==> config.mk <==
export PLATFORM = asap7
export DESIGN_NAME = seq_normalizer
export DESIGN_NICKNAME = d
export VERILOG_FILES = /design/src/rtl/seq_normalizer.sv
export SDC_FILE = /design/constraint.sdc
export NUM_CORES = 1
export LEC_CHECK = 0
export ABC_CLOCK_PERIOD_IN_PS = 185
export BUFFER_PORTS_ARGS = -buffer_cell BUFx2_ASAP7_75t_R
export CORE_UTILIZATION = 50
export CORNER = BC
export CTS_BUF_LIST = BUFx8_ASAP7_75t_R
export CTS_CLUSTER_DIAMETER = 15
export CTS_CLUSTER_SIZE = 12
export DETAILED_ROUTE_END_ITERATION = 7
export GPL_TIMING_DRIVEN = 0
export PLACE_DENSITY = 0.8
export SYNTH_ARGS = -nofsm -noshare
export SYNTH_HDL_FRONTEND = slang
export SYNTH_SLANG_ARGS = --single-unit
==> constraint.sdc <==
# times in ps, capacitances in fF
create_clock -name clk -period 185 [get_ports clk]
set_input_delay 27.75 -clock clk [delete_from_list [all_inputs] [get_ports clk]]
set_output_delay 27.75 -clock clk [all_outputs]
set_load 5 [all_outputs]
==> src/rtl/seq_normalizer.sv <==
// rtl/seq_normalizer.sv - multi-cycle leading-zero / redundant-sign normalizer
// One left shift per clock until the operand is normalized; returns value and shift count.
module seq_normalizer #(
  parameter int WIDTH = 8,
  parameter int SHW   = 4
) (
  input  logic             clk,
  input  logic             rst,
  input  logic             start,
  input  logic             mode,
  input  logic [WIDTH-1:0] data_in,
  output logic             busy,
  output logic             done,
  output logic [WIDTH-1:0] data_out,
  output logic [SHW-1:0]   shift_amt,
  output logic             zero
);

  typedef enum logic [1:0] {
    IDLE  = 2'd0,
    SHIFT = 2'd1,
    DONE  = 2'd2
  } state_t;

  localparam logic [SHW-1:0] CNT_ONE = {{(SHW-1){1'b0}}, 1'b1};

  state_t           state_q, state_d;
  logic [WIDTH-1:0] sr_q, sr_d;
  logic             mode_q, mode_d;
  logic [SHW-1:0]   cnt_q, cnt_d;
  logic             busy_q, busy_d;
  logic             done_q, done_d;
  logic [WIDTH-1:0] data_out_q, data_out_d;
  logic [SHW-1:0]   shift_amt_q, shift_amt_d;
  logic             zero_q, zero_d;
  logic             normalized;

  // Signed mode is normalized once the top two bits differ (no redundant sign bit left).
  assign normalized = mode_q ? (sr_q[WIDTH-1] ^ sr_q[WIDTH-2]) : sr_q[WIDTH-1];

  always_comb begin
    state_d     = state_q;
    sr_d        = sr_q;
    mode_d      = mode_q;
    cnt_d       = cnt_q;
    busy_d      = busy_q;
    done_d      = 1'b0;
    data_out_d  = data_out_q;
    shift_amt_d = shift_amt_q;
    zero_d      = zero_q;
    case (state_q)
      IDLE: begin
        if (start) begin
          sr_d   = data_in;
          mode_d = mode;
          cnt_d  = '0;
          busy_d = 1'b1;
          if (data_in == '0) begin
            state_d     = DONE;
            done_d      = 1'b1;
            zero_d      = 1'b1;
            data_out_d  = '0;
            shift_amt_d = '0;
          end else begin
            state_d = SHIFT;
          end
        end
      end
      SHIFT: begin
        if (normalized) begin
          state_d     = DONE;
          done_d      = 1'b1;
          data_out_d  = sr_q;
          shift_amt_d = cnt_q;
          zero_d      = 1'b0;
        end else begin
          sr_d  = {sr_q[WIDTH-2:0], 1'b0};
          cnt_d = cnt_q + CNT_ONE;
        end
      end
      DONE: begin
        state_d = IDLE;
        busy_d  = 1'b0;
      end
      default: begin
        state_d = IDLE;
        busy_d  = 1'b0;
      end
    endcase
  end

  always_ff @(posedge clk or posedge rst) begin
    if (rst) begin
      state_q     <= IDLE;
      sr_q        <= '0;
      mode_q      <= 1'b0;
      cnt_q       <= '0;
      busy_q      <= 1'b0;
      done_q      <= 1'b0;
      data_out_q  <= '0;
      shift_amt_q <= '0;
      zero_q      <= 1'b0;
    end else begin
      state_q     <= state_d;
      sr_q        <= sr_d;
      mode_q      <= mode_d;
      cnt_q       <= cnt_d;
      busy_q      <= busy_d;
      done_q      <= done_d;
      data_out_q  <= data_out_d;
      shift_amt_q <= shift_amt_d;
      zero_q      <= zero_d;
    end
  end

  assign busy      = busy_q;
  assign done      = done_q;
  assign data_out  = data_out_q;
  assign shift_amt = shift_amt_q;
  assign zero      = zero_q;

endmodule

# Yosys cells after proc, flatten, opt, wreduce, memory -nomap -nowiden
# Index checks and enable logic that the tools add are counted.
[op_classes]
add_sub_neg = 1
n_eq_ne = 5
n_bitwise = 2
mux = 29
n_reduce_logical = 8
[op_table]
columns = ["op", "n"]
rows = [
  ["$mux W8", 5],
  ["$pmux W8 S2", 2],
  ["$mux W4", 5],
  ["$pmux W4 S2", 2],
  ["$logic_not A8 Y1", 1],
  ["$mux W1", 8],
  ["$ne A2 B2 Y1 const B", 4],
  ["$mux W2", 3],
  ["$pmux W1 S2", 3],
  ["$reduce_and A2 Y1", 3],
  ["$add A4 B1 Y4 const B", 1],
  ["$pmux W2 S2", 1],
  ["$reduce_and A4 Y1", 1],
  ["$reduce_and A3 Y1", 1],
  ["$eq A2 B1 Y1 const B", 1],
  ["$logic_not A2 Y1", 1],
  ["$reduce_bool A2 Y1", 1],
  ["$not A1 Y1", 1],
  ["$xor A1 B1 Y1", 1],
]
[totals]
wordCells = 54
output_inout_bits = 15
inputBits = 12
reg_bits = 30

# Depth between registers and ports, before layout
[logic_depth]
ltp_word = 4
mapped_depth = 6
ltp_nobuf = 4

# Worst setup path after synthesis
# No wires, ideal clock.
[synth_timing]
path_kind = "reg-to-reg"
startpoint = "register mode_q"
endpoint = "register data_out_q[1], in the netlist data_out[1]"
required_ps = 170.4
path_slack_ps = 12.5
synth_period_minus_slack_ps = 172.5
stages_incl_launch_ff = 6
setup_ps = 14.6
t_arrival_ps = 157.9
path_buffers = 1
path_cell_list = "DFFASRHQNx1 > OA21x2 > OR4x2 > NAND2x2 > BUFx6f > AO21x2"
[synth_between]
elab_chain_cells = 3
[synth_rtl]
columns = ["element", "line_no", "text"]
rows = [
  ["start, declared", "29", "logic mode_q, mode_d;"],
  ["start signal, assigned", "106", "mode_q <= mode_d;"],
  ["$mux W1", "39", "assign normalized = mode_q ? (sr_q[WIDTH-1] ^ sr_q[WIDTH-2]) : sr_q[WIDTH-1];"],
  ["$ne A2 B2 Y1 (no line)", "n/a", ""],
  ["$reduce_and A4 Y1 (no line)", "n/a", ""],
  ["end signal, assigned", "110", "data_out_q <= data_out_d;"],
  ["end, declared", "33", "logic [WIDTH-1:0] data_out_q, data_out_d;"],
]
# No other way between the ends.
# A chain may end at the register's enable or synchronous reset.

# Worst setup path after layout
[layout_timing]
startpoint = "register mode_q"
endpoint = "register sr_q[1]"
[layout_between]
elab_chain_cells = 3
[layout_rtl]
columns = ["element", "line_no", "text"]
rows = [
  ["$mux W1", "39", ""],
  ["$ne A2 B2 Y1 (no line)", "n/a", ""],
  ["$reduce_and A3 Y1 (no line)", "n/a", ""],
  ["end signal, assigned", "105", "sr_q <= sr_d;"],
  ["end, declared", "28", "logic [WIDTH-1:0] sr_q, sr_d;"],
]
# No other way between the ends.

==> results.txt <==
Num rows: 24
Antenna Violating Nets Remaining: 0
Register area share after synthesis: 50.5%
Fin nets: 237
Synth cell count leaders: 31 x INVx1, 30 x DFFASRHQNx1, 20 x AO21x1, 19 x AND3x1, 10 x OA21x2
Clk Tree Root Cell: BUFx8
RSZ-0062 raised after global routing: no
Worst slew margin relative to its limit: 42.9%
Top-count cell post-synth: INVx1
Total wire length: 406 um
Drt initial violations: 22
Ports: 27
VDD IR-drop max: 9420 uV
WL M2: 160 um
Clock Skews: 1.74 ps
CTS tree: done
Max clock buf depth: 2
Fraction of layout cells with a size suffix above 1: 32.7%
Clock sink count: 30
Status: finished, final reports clean
Post-DP HPWL: 295 um
Routed vias/inst: 5.80
Die Wd: 8.71 um
Die Span Y: 8.71 um
Overflow after GRT: 0
Syn Std Cell Area: 22.5 sq um
Initial core utilization: 52.3%
Final Non-Filler Cells: 274
Final cycle utilization of the critical path: 97.4%
Leading area contributor after synthesis: DFFASRHQNx1
Max Cap Viol: 0
Startpoint types: register
Synth cell types: 27
Class of the most critical setup path: register to register
Top cells by area, synth: DFFASRHQNx1 50%, AO21x1 7.8%, AND3x1 7.4%
Diodes inserted: 0
Final setup vio count: 0
Crit path max fanout: 10
Placed insts: 264
Adder-Cell Fraction of Synth Area: 0%
Core Footprint: 43.0 sq um
Post-synth top flop: DFFASRHQNx1
Largest family of logic cells by synthesized area: compound AO/OA/AOI/OAI gates
# port buffers: 26
First-pass DRT Iterations: 3
Final Wtd Congestion: 0.491
Cells after synthesis: 161
Fmax achieved: 5.55 GHz
M3 Routed Length: 197 um
GRT Util Overall: 7.10%
H-tree depth: 2
Max-slew violations: 0
Simple-Gate Fraction of Synth Area: 18.5%
Worst path required time: 207 ps
Final core occ: 65.8%
Final-report hold violation count: 0
HP Class: primary input to register
Post-synthesis xor/xnor area fraction: 0%
Worst-skew pair later-pin latency: 36 ps
DP Worst Slack: 3.73 ps
Hold_buf cts: 0
Layout fillers: 255
Worst-margin pin slew: 183 ps
# DRC: 0
Via count: 1,590
Setup TNS: 0 ps
Clock period minus worst slack: 180 ps
Design Area, Final: 28.3 sq um
FFs w/ async S/R, synth: 100%
Routed length per instance: 1.48 um
Crit path capture type: register
Global-route wire length before repair: 685 um
CTS clk-pin slew, worst paths: 10 ps
CTS Buf Count: 5
Compound-cell area share of the yosys netlist: 20.8%
M4 Wirelength: 35 um
Setup ws final: 4.83 ps
Area delta synth->final: 25.8%
Vias in the first global route: 1,519
P per Cell Area: 45,500 nW/um^2
YS warnings: 1
Worst EP arrival: 202 ps
Mean Syn Cell Area: 0.140 sq um
Count of state elements after synthesis: 30
Largest net degree at the start of global routing: 31
Area fraction of the dominant cell type after synthesis: 50.5%
Die area: 75.9 sq um
Cell area after placement: 27.1 sq um
Leak: 13.7 nW
-- cell usage in the layout, fill, tap and decap left out, drive strengths merged, types with 2 or more instances in the layout --
cell type  instances
OA21              10
AND3              19
AO21              28
NAND2              5
OR4                3
OA211              2
OR3                6
BUF               43
OAI21              5
NAND3              2
AND4               2
TIEHI             30
DFFASRHQN         30
AND2               2
INV               34
-- critical path: stages (launching register included) --
cell and delay [ps]:
DFFASRHQNx1 49, OA21x2 24, OR3x1 20, BUFx3 18, NAND2x1 13, BUFx3 20, OA21x2 19
-- routing by layer --
layer | track usage (%) | share of wire, % | vias to the layer above
M1 | - | - | 628
M2 | 16.2 | 39 | 869
M3 | 13.5 | 49 | 79
M4 | 2.20 | 8.6 | 14
M5 | 2.97 | 3.4 | 0
M6 | 0 | 0 | 0
M7 | 0 | 0 | -
-- state kept, by name, indices dropped and copies added (netlist names) --
name	count
mode_q	1
cnt_q	4
data_out	8
done	1
shift_amt	4
sr_q	8
state_q	2
zero	1
busy	1
-- power by group --
part	switching (mW)	leakage (nW)	internal, mW
registers	0.0479	3.29	0.337
logic	0.363	9.58	0.320
clock network	0.0933	0.875	0.128
-- final timing paths --
check / endpoint / startpoint / slack, ps / cells past startpoint
setup / recovery: sr_q[1] / mode_q / 5 / 6
hold / removal: mode_q / mode / 7 / 2
setup reg to reg: sr_q[1] / mode_q / 5 / 6
hold reg to reg: shift_amt[0] / shift_amt[0] / 38 / 1
max in group asynchronous: mode_q / rst / 120 / 2
min in group asynchronous: done / rst / 40 / 2
-- layout make-up --
type	count	area (sq um)	share of cell area, %
Inverter	31	1.36	4.79
Clock buffer	5	0.875	3.09
Timing Repair Buffer	28	2.07	7.31
Sequential cell	30	11.4	40.1
Buffer	10	0.904	3.19
Tie cell	30	1.31	4.63
Tap cell	48	1.40	4.94
Multi-Input combinational cell	89	8.85	31.2
Clock inverter	3	0.190	0.669
-- logic make-up (layout without fill, tap and decap cells) --
kind of cell | after synthesis | in the layout
AOI/OAI and AO/OA | 47 | 47
buffers and inverters | 41 | 77
DFF | 30 | 30
other | 1 | 30
and+or+nand+nor | 42 | 42
-- through the flow --
stage | power (mW) | hold slack (ps)
floorplan | 0.961 | 31.5
global placement | 1.06 | 37.7
detailed placement | 1.06 | 37.9
CTS | 1.28 | 6.62
global route | 1.34 | 5.92
finish | 1.29 | 6.60
-- what timing repair did --
action | in CTS | in global routing
setup buffers | 0 | 2
endpoints found under the hold margin | 0 | 0
resized for setup | 0 | 0
setup endpoints to repair | 0 | 14
No activity file was read; power rests on OpenSTA's default activity.
